`config.mk`:
```
export PLATFORM = ihp-sg13g2
export DESIGN_NAME = core_ctrl
export DESIGN_NICKNAME = d
export VERILOG_FILES = /design/src/rtl/core_ctrl.sv
export SDC_FILE = /design/constraint.sdc
export NUM_CORES = 1
export LEC_CHECK = 0
export BUFFER_PORTS_ARGS = -buffer_cell sg13g2_buf_2
export CAP_MARGIN = 40
export CORE_ASPECT_RATIO = 0.8
export CORE_MARGIN = 35
export CORE_UTILIZATION = 50
export CTS_CLUSTER_DIAMETER = 30
export DETAILED_ROUTE_END_ITERATION = 8
export PLACE_DENSITY_LB_ADDON = 0.25
export SLEW_MARGIN = 20
export SYNTH_ARGS = -nofsm -noshare
export SYNTH_HDL_FRONTEND = slang
export SYNTH_SLANG_ARGS = --single-unit
```
`constraint.sdc`:
```
create_clock -name clk -period 2.4 [get_ports clk]
set_input_delay 0.12 -clock clk [delete_from_list [all_inputs] [get_ports clk]]
set_output_delay 0.12 -clock clk [all_outputs]
set_load 0.1 [all_outputs]
```
`src/rtl/core_ctrl.sv`:
```
// core_ctrl: command/sample sequencer for the single-neuron MAC core.
// Streams samples into the datapath, then returns y or pulses done.
module core_ctrl #(
  parameter int N_MAX   = 100,
  parameter int DW      = 16,
  parameter int IW      = 7,
  parameter int MAC_LAT = 1
) (
  input  logic          clk,
  input  logic          rst,
  input  logic          cmd_vld,
  output logic          cmd_rdy,
  input  logic          cmd_bwd,
  input  logic [IW-1:0] cmd_len,
  input  logic [DW-1:0] cmd_e,
  input  logic          x_vld,
  output logic          x_rdy,
  input  logic [DW-1:0] x,
  output logic [IW-1:0] idx,
  output logic          fwd,
  output logic          bwd,
  output logic          clr,
  output logic [DW-1:0] dx,
  output logic [DW-1:0] de,
  input  logic [DW-1:0] y_in,
  output logic          res_vld,
  input  logic          res_rdy,
  output logic [DW-1:0] res_y,
  output logic          done
);

  localparam logic [1:0] S_IDLE   = 2'd0;
  localparam logic [1:0] S_STREAM = 2'd1;
  localparam logic [1:0] S_DRAIN  = 2'd2;
  localparam logic [1:0] S_RESULT = 2'd3;

  // one spare bit so len/cnt can hold N_MAX itself
  localparam int LW  = IW + 1;
  localparam int DCW = $clog2(MAC_LAT + 2);
  localparam logic [LW-1:0]  LMAX  = LW'(N_MAX);
  localparam logic [DCW-1:0] DLAST = DCW'(MAC_LAT);

  logic [1:0]     state;
  logic           mode;
  logic [LW-1:0]  len;
  logic [LW-1:0]  cnt;
  logic [LW-1:0]  cnt_nx;
  logic [LW-1:0]  clen;
  logic [DCW-1:0] dcnt;

  assign cmd_rdy = (state == S_IDLE);
  assign x_rdy   = (state == S_STREAM);
  assign cnt_nx  = cnt + LW'(1);
  assign clen    = ({1'b0, cmd_len} > LMAX) ?
                   LMAX : {1'b0, cmd_len};

  always_ff @(posedge clk or negedge rst) begin
    if (!rst) begin
      state   <= S_IDLE;
      mode    <= 1'b0;
      len     <= '0;
      cnt     <= '0;
      dcnt    <= '0;
      idx     <= '0;
      fwd     <= 1'b0;
      bwd     <= 1'b0;
      clr     <= 1'b0;
      dx      <= '0;
      de      <= '0;
      res_vld <= 1'b0;
      res_y   <= '0;
      done    <= 1'b0;
    end else begin
      fwd  <= 1'b0;
      bwd  <= 1'b0;
      clr  <= 1'b0;
      done <= 1'b0;
      case (state)
        S_IDLE: begin
          if (cmd_vld) begin
            mode  <= cmd_bwd;
            de    <= cmd_e;
            len   <= clen;
            cnt   <= '0;
            dcnt  <= '0;
            clr   <= !cmd_bwd;
            state <= (clen == '0) ? S_DRAIN : S_STREAM;
          end
        end
        S_STREAM: begin
          if (x_vld) begin
            dx  <= x;
            idx <= cnt[IW-1:0];
            fwd <= !mode;
            bwd <= mode;
            cnt <= cnt_nx;
            if (cnt_nx == len)
              state <= S_DRAIN;
          end
        end
        S_DRAIN: begin
          // last drain cycle: the final strobe has reached y_in
          if (dcnt == DLAST) begin
            if (mode) begin
              done  <= 1'b1;
              state <= S_IDLE;
            end else begin
              res_y   <= y_in;
              res_vld <= 1'b1;
              state   <= S_RESULT;
            end
          end else begin
            dcnt <= dcnt + DCW'(1);
          end
        end
        S_RESULT: begin
          if (res_rdy) begin
            res_vld <= 1'b0;
            state   <= S_IDLE;
          end
        end
        default: state <= S_IDLE;
      endcase
    end
  end

endmodule

```
==> results.json, run 1 <==
{
  "path_class": "flip-flop to flip-flop",
  "dr.pass1.iters": 4,
  "postCtsHoldBufs": 57,
  "syn_nets": 335,
  "dp_hpwl_mm": 11.3,
  "crit_fanout": 8,
  "endpoint_kind": "flip-flop",
  "min_to": "res_vld",
  "status": "finished with violations",
  "post-cts-setup-buffers": 0,
  "crit_top_cell": "buf_1",
  "rsz0062_at_grt": "false",
  "hold_start": "res_rdy",
  "placed_cells": 409,
  "relSlewSlack": 0.903,
  "placementRows": 25,
  "route.metal3.wl_mm": 6.76,
  "grt_start_max_net_pins": 17,
  "setup_violations": 0,
  "cap_violations": 0,
  "synth.most_common_cell": "dfrbpq_1",
  "reg2reg_depth": 5,
  "grt-ovfl-total": 0,
  "fin_skew_ns": 0.00431,
  "layout-drive-gt1-share": 0.292,
  "final_nets": 546,
  "crit_slowest_cell": "and2_1",
  "final_cells": 483,
  "synth_common_cells": "dfrbpq_1, mux2_1, nand2_1, o21ai_1, nor2_1",
  "ys_seq_area_frac": 0.625,
  "synthTopCellsByArea": "dfrbpq_1, mux2_1, o21ai_1, nand2_1, a21oi_1",
  "max_freq_mhz": 679,
  "ir_worst_vdd_v": 0.00939,
  "slew_viol_final": 0,
  "place_area_mm2": 0.00742,
  "r2r_end": "dx[12]",
  "synth_top_flop_cell": "dfrbpq_1",
  "wl_metal4_um": 56,
  "path_cells": "buf_1 > nor2b_1 > and2_1 > buf_1 > mux2_1",
  "timing.final.crit_period_ns": 1.47,
  "die_h_um": 170,
  "postRouteAntennaNets": 0,
  "path_delay_family": "simple AND/OR/NAND/NOR gates",
  "yosysTopAreaCellShare": 0.625,
  "grt_antenna_before_repair": 0,
  "pwr_density_cell_mw_per_mm2": 743,
  "critPathLaunchType": "flip-flop",
  "die_w_um": 195,
  "grt_first_pass_wirelength_mm": 21.8,
  "drv_fanout": 1,
  "total_power_uw": 6500,
  "root_buffer": "buf_4",
  "dieArea_mm2": 0.0332,
  "cts_tree": "built",
  "r2r_start": "state[0]",
  "power.leakage_uw": 0.269,
  "taps": 0,
  "period_share": 0.614,
  "antenna_cells": 0,
  "pre_cts_ws_ns": 0.948,
  "gp_congestion": 0.552,
  "dr.first_iter.drc_count": 92,
  "pin_count": 123,
  "vias": 2682,
  "synth_area_leader_cell": "dfrbpq_1",
  "setup_tns_ns": 0,
  "grt_util_all_layers": 0.0596,
  "synth_seq_cells": 80,
  "syn_area_mm2": 0.00627,
  "clk_pin_slew_ns": 0.03,
  "hold_depth": 4,
  "routedWlPerCell_um": 31.3,
  "syn_to_final_growth_pct": 39.4,
  "grt_pass1_vias": 2966,
  "vias_per_cell": 5.55,
  "required_ns": 2.61,
  "clkLatencyLatePin_ns": 0.33,
  "final_design_area_no_fill_mm2": 0.00874,
  "tightest_slew_ns": 0.242,
  "drt-total-wl_mm": 15.1,
  "clkSinkCount": 80,
  "path_buf_inv": 2,
  "synth_cells": 274,
  "drcViolationCount": 0,
  "drt-metal2-wl_mm": 8.32,
  "slowest_delay_ns": 0.26,
  "r2r_slack_ns": 0.93,
  "initial_core_util": 0.532,
  "postCtsResizedCells": 0,
  "hold_viol": 0,
  "violations": "max-fanout violations",
  "portBuffers": 122,
  "synth_cell_types": 28,
  "ys_warn_count": 1,
  "crit_arrival_ns": 1.68,
  "syn_area_per_cell_um2": 22.9,
  "core_area_mm2": 0.0118,
  "timing.hold.worst.class": "primary input to flip-flop",
  "setup_ws_ns": 0.927,
  "cts_max_level": 4,
  "clockBufferDepth": 2,
  "cts_made_buffers": 17
}
## logic make-up (layout without fill, tap and decap cells)
logic type	Yosys count	in the layout	share of synthesized area
flip-flops	80	80	0.625
AND/OR/NAND/NOR	74	74	0.105
buffers and inverters	18	227	0.0278
multiplexers	60	60	0.174
AO/OA/AOI/OAI	35	35	0.0518
XOR/XNOR	7	7	0.0162
## worst max path at each step
stage / startpoint / end / cells past startpoint
after floorplan: state[0] / dx[0] / 5
after global placement: state[0] / dx[7] / 5
after detailed placement: state[0] / dx[5] / 5
after CTS: state[0] / dx[12] / 5
after global routing: state[0] / res_y[15] / 6
final: state[0] / dx[12] / 5
## area by class of cell
| class | instances | area (µm²) |
|---|---|---|
| sequential | 80 | 3920 |
| inverter | 5 | 27.2 |
| clock buffer | 17 | 392 |
| timing repair buffer | 205 | 2230 |
| fill | 476 | 3050 |
| multi-input combinational | 176 | 2180 |
## where the power goes
group          internal [µW]  switching [µW]  total [µW]
registers               2570             221        2790
clock network            501             327         829
logic                    780            2090        2870
## worst min-delay path: stages
cell     delay [ns]
buf_2          0.06
nand2_1        0.06
nand2_1        0.05
o21ai_1        0.04
## metrics by stage
step / hold WS (ns) / utilization
3_3_place_gp: 0.245 / 0.629
6_report: 0.0356 / 0.741
4_1_cts: 0.0160 / 0.741
5_1_grt: 0.0251 / 0.741
3_5_place_dp: 0.247 / 0.629
2_1_floorplan: 0.176 / -
## flip-flops by register name (all words and copies together), names as in the netlist
name,cells
len,7
cnt,8
bwd,1
res_vld,1
dcnt,2
clr,1
de,16
res_y,16
mode,1
done,1
fwd,1
idx,7
state,2
dx,16
## layer usage
layer / global-route usage / up-vias / share of wire
Metal5: 0 / - / 0
Metal4: 0 / 0 / 0.0037
Metal3: 0.0980 / 14 / 0.45
Metal2: 0.146 / 1237 / 0.55
Metal1: - / 1431 / -
## placed cells by master, fill, tap and decap left out, types with 8 or more instances in the layout
cell type	instances
buf_1	26
dfrbpq_1	80
a21oi_1	10
mux2_1	60
o21ai_1	23
nor2_1	12
nand2_1	23
buf_8	16
buf_2	122
dlygate4sd3_1	57
nand2b_1	8
Power figures use the tool's default switching activity.
==> inputs of run 2 (changes only) <==
--- a/config.mk
+++ b/config.mk
@@ -9,7 +9,7 @@
 export CAP_MARGIN = 40
 export CORE_ASPECT_RATIO = 0.8
 export CORE_MARGIN = 35
-export CORE_UTILIZATION = 50
+export CORE_UTILIZATION = 46
 export CTS_CLUSTER_DIAMETER = 30
 export DETAILED_ROUTE_END_ITERATION = 8
 export PLACE_DENSITY_LB_ADDON = 0.25
==> constraint.sdc (replaced) <==
create_clock -name clk -period 1.2 [get_ports clk]
set_input_delay 0.06 -clock clk [delete_from_list [all_inputs] [get_ports clk]]
set_output_delay 0.06 -clock clk [all_outputs]
set_load 0.1 [all_outputs]
==> run 2 against run 1 <==
The flow still finishes with violations (max-fanout violations). Via count up 3.4%. Worst hold slack better by 0.0075 ns. Non-clock buffer count rose by 12. Critical path depth did not move. Final area rose by 3.4%. Largest cell class unchanged. Fmax grew 32%. Die area increased by 5.3%. Register-to-register slack got worse by 0.85 ns. Clock-buffer cell count up 15.
==> results.json, run 2 (same netlist as run 1, synthesis figures left out) <==
{
  "dieArea_mm2": 0.0350,
  "vias": 2773,
  "placementRows": 26,
  "crit_arrival_ns": 1.34,
  "place_area_mm2": 0.00755,
  "cts_max_level": 4,
  "violations": "max-fanout violations",
  "dr.pass1.iters": 4,
  "final_design_area_no_fill_mm2": 0.00904,
  "layout-drive-gt1-share": 0.304,
  "die_w_um": 201,
  "cap_violations": 0,
  "fillers": 554,
  "timing.hold.worst.class": "primary input to flip-flop",
  "period_share": 0.933,
  "grt_pass1_vias": 2993,
  "crit_top_cell": "and4_1",
  "crit_fanout": 5,
  "busiest_layer": "Metal2",
  "final_cells": 510,
  "taps": 0,
  "root_buffer": "buf_4",
  "grt-ovfl-total": 0,
  "cts_tree": "built",
  "status": "finished with violations",
  "pin_count": 123,
  "grt_first_pass_wirelength_mm": 22.6,
  "antenna_cells": 0,
  "path_buf_inv": 0,
  "path_delay_family": "simple AND/OR/NAND/NOR gates",
  "critPathLaunchType": "flip-flop",
  "dr.first_iter.drc_count": 96,
  "syn_to_final_growth_pct": 44.1,
  "endpoint_kind": "flip-flop",
  "mostFrequentLayoutCells": "buf_2, dfrbpq_1, mux2_1, dlygate4sd3_1, buf_1",
  "slew_viol_final": 0,
  "max_freq_mhz": 893,
  "metal3_usage": 0.101,
  "setup_tns_ns": 0,
  "placed_cells": 418,
  "hold_slack_ns": 0.0431,
  "vias_per_cell": 5.44,
  "drt-total-wl_mm": 15.8,
  "gp_congestion": 0.584,
  "hold_viol": 0,
  "required_ns": 1.42,
  "grt_util_all_layers": 0.0591,
  "clockBufferDepth": 2,
  "slowest_delay_ns": 0.21,
  "gr-usage-metal2": 0.139,
  "rsz0062_at_grt": "false",
  "post-cts-setup-buffers": 0,
  "core_area_mm2": 0.0128,
  "initial_core_util": 0.490,
  "crit_slowest_cell": "dfrbpq_2",
  "timing.final.crit_period_ns": 1.12,
  "path_cells": "and4_2 > and4_1 > xnor2_1 > and4_1 > a21o_1",
  "fin_skew_ns": 0.00831,
  "final_nets": 558,
  "drv_fanout": 1,
  "pwr_density_cell_mw_per_mm2": 1470,
  "final_common_cell": "buf_2",
  "portBuffers": 122,
  "grt_start_max_net_pins": 17,
  "clk_pin_slew_ns": 0.04,
  "setup_violations": 0,
  "clkSinkCount": 80,
  "reg_top3": "de (16), dx (16), res_y (16)",
  "routedWlPerCell_um": 30.9,
  "die_h_um": 174,
  "tightest_slew_ns": 0.238,
  "postRouteAntennaNets": 0,
  "drcViolationCount": 0,
  "clkLatencyLatePin_ns": 0.34,
  "power.leakage_uw": 0.317,
  "grt_antenna_before_repair": 0,
  "relSlewSlack": 0.905,
  "ir_worst_vdd_v": 0.0186,
  "cts_made_buffers": 17,
  "use_metal4": 0,
  "path_class": "flip-flop to flip-flop",
  "dp_hpwl_mm": 11.8,
  "total_power_uw": 13300
}
-- run 2: cell count changes in the layout (fill, tap and decap cells not counted), sizes merged --
| cell | delta |
|---|---|
| buf | +24 |
| dlygate4sd3 | +3 |
-- run 2: report_power, final --
part	total [µW]	internal, µW	switching [µW]
Combinational	5890	1630	4260
Sequential	5560	5150	407
Clock	1860	1140	719
-- run 2: final cells by class --
type	count	area (µm²)	area share
Sequential cell	80	3920	0.434
Timing Repair Buffer	217	2400	0.266
Multi-Input combinational cell	176	2180	0.242
Clock buffer	32	501	0.0554
Inverter	5	27.2	0.00301
-- run 2: metrics by stage --
step,worst slack [ns],util
floorplan,-0.0251,-
global placement,0.107,0.591
detailed placement,0.0600,0.591
CTS,0.0369,0.707
global route,0.0165,0.707
finish,0.0803,0.707
-- run 2: repair_timing --
action | CTS | global route
hold buffers | 60 | 0
resized for setup | 0 | 2
endpoints found under the hold margin | 61 | 0
setup endpoints to repair | 0 | 2
-- run 2: worst paths after layout --
check,start,end,slack [ns],cells past startpoint
max reg2reg,cnt[1],state[1],0.08,5
max in group asynchronous,rst,dx[0],0.41,4
min in group asynchronous,rst,dx[11],0.33,2
max,cnt[1],state[1],0.08,5
min reg2reg,len[4],len[4],0.30,2
min,x_vld,cnt[3],0.04,5
-- run 2: metal layers --
metal	part of all wire	routed length, µm	up-vias
Metal4	0.0050	79	0
Metal2	0.52	8230	1275
Metal3	0.47	7460	21
Metal1	-	-	1477
Metal5	0	0	-
-- run 2: worst reg2reg max path: stages, from the launching register on --
cell      delay, ns
dfrbpq_2       0.21
and4_2         0.21
and4_1         0.20
xnor2_1        0.10
and4_1         0.17
a21o_1         0.11
==> inputs of run 3 (changes only) <==
--- a/config.mk
+++ b/config.mk
@@ -5,10 +5,11 @@
 export SDC_FILE = /design/constraint.sdc
 export NUM_CORES = 1
 export LEC_CHECK = 0
+export ABC_AREA = 1
 export BUFFER_PORTS_ARGS = -buffer_cell sg13g2_buf_2
 export CAP_MARGIN = 40
 export CORE_ASPECT_RATIO = 0.8
-export CORE_MARGIN = 35
+export CORE_MARGIN = 20
 export CORE_UTILIZATION = 46
 export CTS_CLUSTER_DIAMETER = 30
 export DETAILED_ROUTE_END_ITERATION = 8
==> run 3 against run 2 <==
Largest power group unchanged. Critical endpoint unchanged. First-iteration DRC count grew 41%. Largest cell class unchanged. Sequential cell count is the same. The flow still finishes with violations (max-fanout violations). Die area shrank 30%.
==> results.json, run 3 <==
{
  "status": "finished with violations",
  "violations": "max-fanout violations",
  "syn_area_mm2": 0.00618,
  "grt_pass1_vias": 3065,
  "die_w_um": 170,
  "timing.hold.worst.class": "primary input to flip-flop",
  "clockBufferDepth": 2,
  "pin_count": 123,
  "drv_fanout": 1,
  "synth_top_flop_cell": "dfrbpq_1",
  "p_sw_frac": 0.404,
  "synth.most_common_cell": "dfrbpq_1",
  "relSlewSlack": 0.861,
  "layout-drive-gt1-share": 0.322,
  "critPathLaunchType": "flip-flop",
  "gp_congestion": 0.579,
  "ir_worst_vdd_v": 0.0120,
  "pwr_density_cell_mw_per_mm2": 1430,
  "yosysTopAreaCellShare": 0.634,
  "vias": 2808,
  "synth_seq_cells": 80,
  "syn_nets": 352,
  "fin_skew_ns": 0.00438,
  "taps": 0,
  "final_nets": 589,
  "cap_violations": 0,
  "grt_antenna_before_repair": 0,
  "core_area_mm2": 0.0127,
  "ys_seq_area_frac": 0.634,
  "synthTopCellsByArea": "dfrbpq_1, mux2_1, nand2_1, o21ai_1, inv_1",
  "syn_to_final_growth_pct": 47.2,
  "total_power_uw": 13100,
  "drt-total-wl_mm": 13.4,
  "hold_viol": 0,
  "p_seq_frac": 0.423,
  "busiest_layer": "Metal2",
  "clk_pin_slew_ns": 0.03,
  "path_class": "flip-flop to flip-flop",
  "dp_hpwl_mm": 9.74,
  "path_cells": "nand2_2 > nor3_2 > buf_2 > xnor2_1 > xnor2_1 > nand2_2 > nor2_2 > nand2_2 > nand2_2 > nand3_1 > nand2b_2",
  "synth_cell_types": 23,
  "synth_area_leader_cell": "dfrbpq_1",
  "crit_slowest_cell": "dfrbpq_2",
  "routedWlPerCell_um": 24.9,
  "placementRows": 26,
  "required_ns": 1.41,
  "slew_viol_final": 0,
  "setup_tns_ns": 0,
  "grt_start_max_net_pins": 17,
  "reg_top3": "de (16), dx (16), res_y (16)",
  "pwr-share-comb": 0.436,
  "clkLatencyLatePin_ns": 0.33,
  "syn_area_per_cell_um2": 21.2,
  "dr.pass1.iters": 4,
  "power.leakage_uw": 0.309,
  "setup_violations": 0,
  "crit_arrival_ns": 1.39,
  "grt-ovfl-total": 0,
  "crit_fanout": 3,
  "metal3_usage": 0.123,
  "use_metal4": 0.000973,
  "final_core_utilization": 0.717,
  "vias_per_cell": 5.19,
  "setup_ws_ns": 0.0197,
  "intPower_uw": 7780,
  "cts_made_buffers": 17,
  "synth_cells": 291,
  "mostFrequentLayoutCells": "buf_2, dfrbpq_1, dlygate4sd3_1",
  "crit_top_cell": "nand2_2",
  "pre_cts_ws_ns": -0.0163,
  "dieArea_mm2": 0.0244,
  "antenna_cells": 0,
  "endpoint_kind": "flip-flop",
  "p_sw_uw": 5270,
  "grt_util_all_layers": 0.0764,
  "power_frac_clock": 0.141,
  "portBuffers": 122,
  "tightest_slew_ns": 0.348,
  "grt_first_pass_wirelength_mm": 20.5,
  "clkSinkCount": 80,
  "cts_max_level": 4,
  "period_share": 0.984,
  "rsz0062_at_grt": "true",
  "timing.final.crit_period_ns": 1.18,
  "max_freq_mhz": 847,
  "root_buffer": "buf_4",
  "die_h_um": 144,
  "drcViolationCount": 0,
  "ys_warn_count": 1,
  "final_common_cell": "buf_2",
  "gr-usage-metal2": 0.191,
  "slowest_delay_ns": 0.20,
  "postRouteAntennaNets": 0,
  "fillers": 539,
  "initial_core_util": 0.487,
  "cts_tree": "built",
  "synth_common_cells": "dfrbpq_1, mux2_1, nand2_1",
  "dr.first_iter.drc_count": 135
}
-- run 3: changes by cell type after synthesis, moves of 4 or more --
cell,previous run,this run
and2_1,6,1
nand2_1,23,39
nor3_1,6,1
nand2b_1,8,3
inv_1,5,25
xnor2_1,3,7
nand2_2,1,7
nand3_1,4,12
mux2_1,60,49
-- run 3: layout make-up --
cell class	count	area (µm²)	share of cell area
Clock buffer	32	501	0.0550
Timing Repair Buffer	228	2470	0.271
Multi-Input combinational cell	176	2070	0.227
Sequential cell	80	3930	0.431
Inverter	25	138	0.0152
-- run 3: path summary, 6_finish.rpt --
check	startpoint	to	slack, ns	cells past startpoint
worst max-delay path	cnt[1]	state[1]	0.02	11
worst min-delay path	cmd_vld	de[13]	0.02	3
worst max register to register	cnt[1]	state[1]	0.02	11
worst min register to register	dcnt[1]	dcnt[1]	0.27	2
max in group asynchronous	rst	de[3]	0.12	6
min in group asynchronous	rst	bwd	0.36	2
-- run 3: cell families after synthesis --
logic type / synth area share
buf+inv: 0.0367
compound gates: 0.0496
simple gates: 0.117
flops: 0.634
mux: 0.144
xor+xnor: 0.0188
-- run 3: routing by layer --
metal	wire [µm]	part of all wire
Metal2	6860	0.51
Metal3	6300	0.47
Metal4	286	0.021
Metal5	0	0
-- run 3: worst max-delay path, delay by kind of cell (launching register included) --
kind | cells | cell delay [ns]
AND/OR/NAND/NOR | 8 | 0.50
XOR/XNOR | 2 | 0.23
flip-flops | 1 | 0.20
buffers and inverters | 1 | 0.11
-- run 3: per-stage QoR --
step                hold slack [ns]  cells  area (µm²)
global placement              0.193    444        7550
floorplan                     0.124    291        6250
CTS                         0.00573    540        9040
finish                       0.0164    541        9100
global route                0.00547    541        9100
detailed placement            0.201    446        7570
-- run 3: repair_timing --
item                                    4_1_cts  5_1_grt
hold endpoints to repair                     63        0
gates resized for setup                       3        9
setup buffers                                 5        3
endpoints found under the setup margin        2       11
pin swaps                                     1        2
hold buffers                                 57        0
-- run 3: power groups by stage --
stage | clock network, µW | logic (µW) | registers, µW
6_report | 1840 | 5690 | 5520
5_1_grt | 2000 | 5950 | 5610
4_1_cts | 1890 | 5660 | 5500
3_5_place_dp | 0 | 5540 | 5530
3_3_place_gp | 0 | 5500 | 5510
2_1_floorplan | 0 | 1410 | 8510
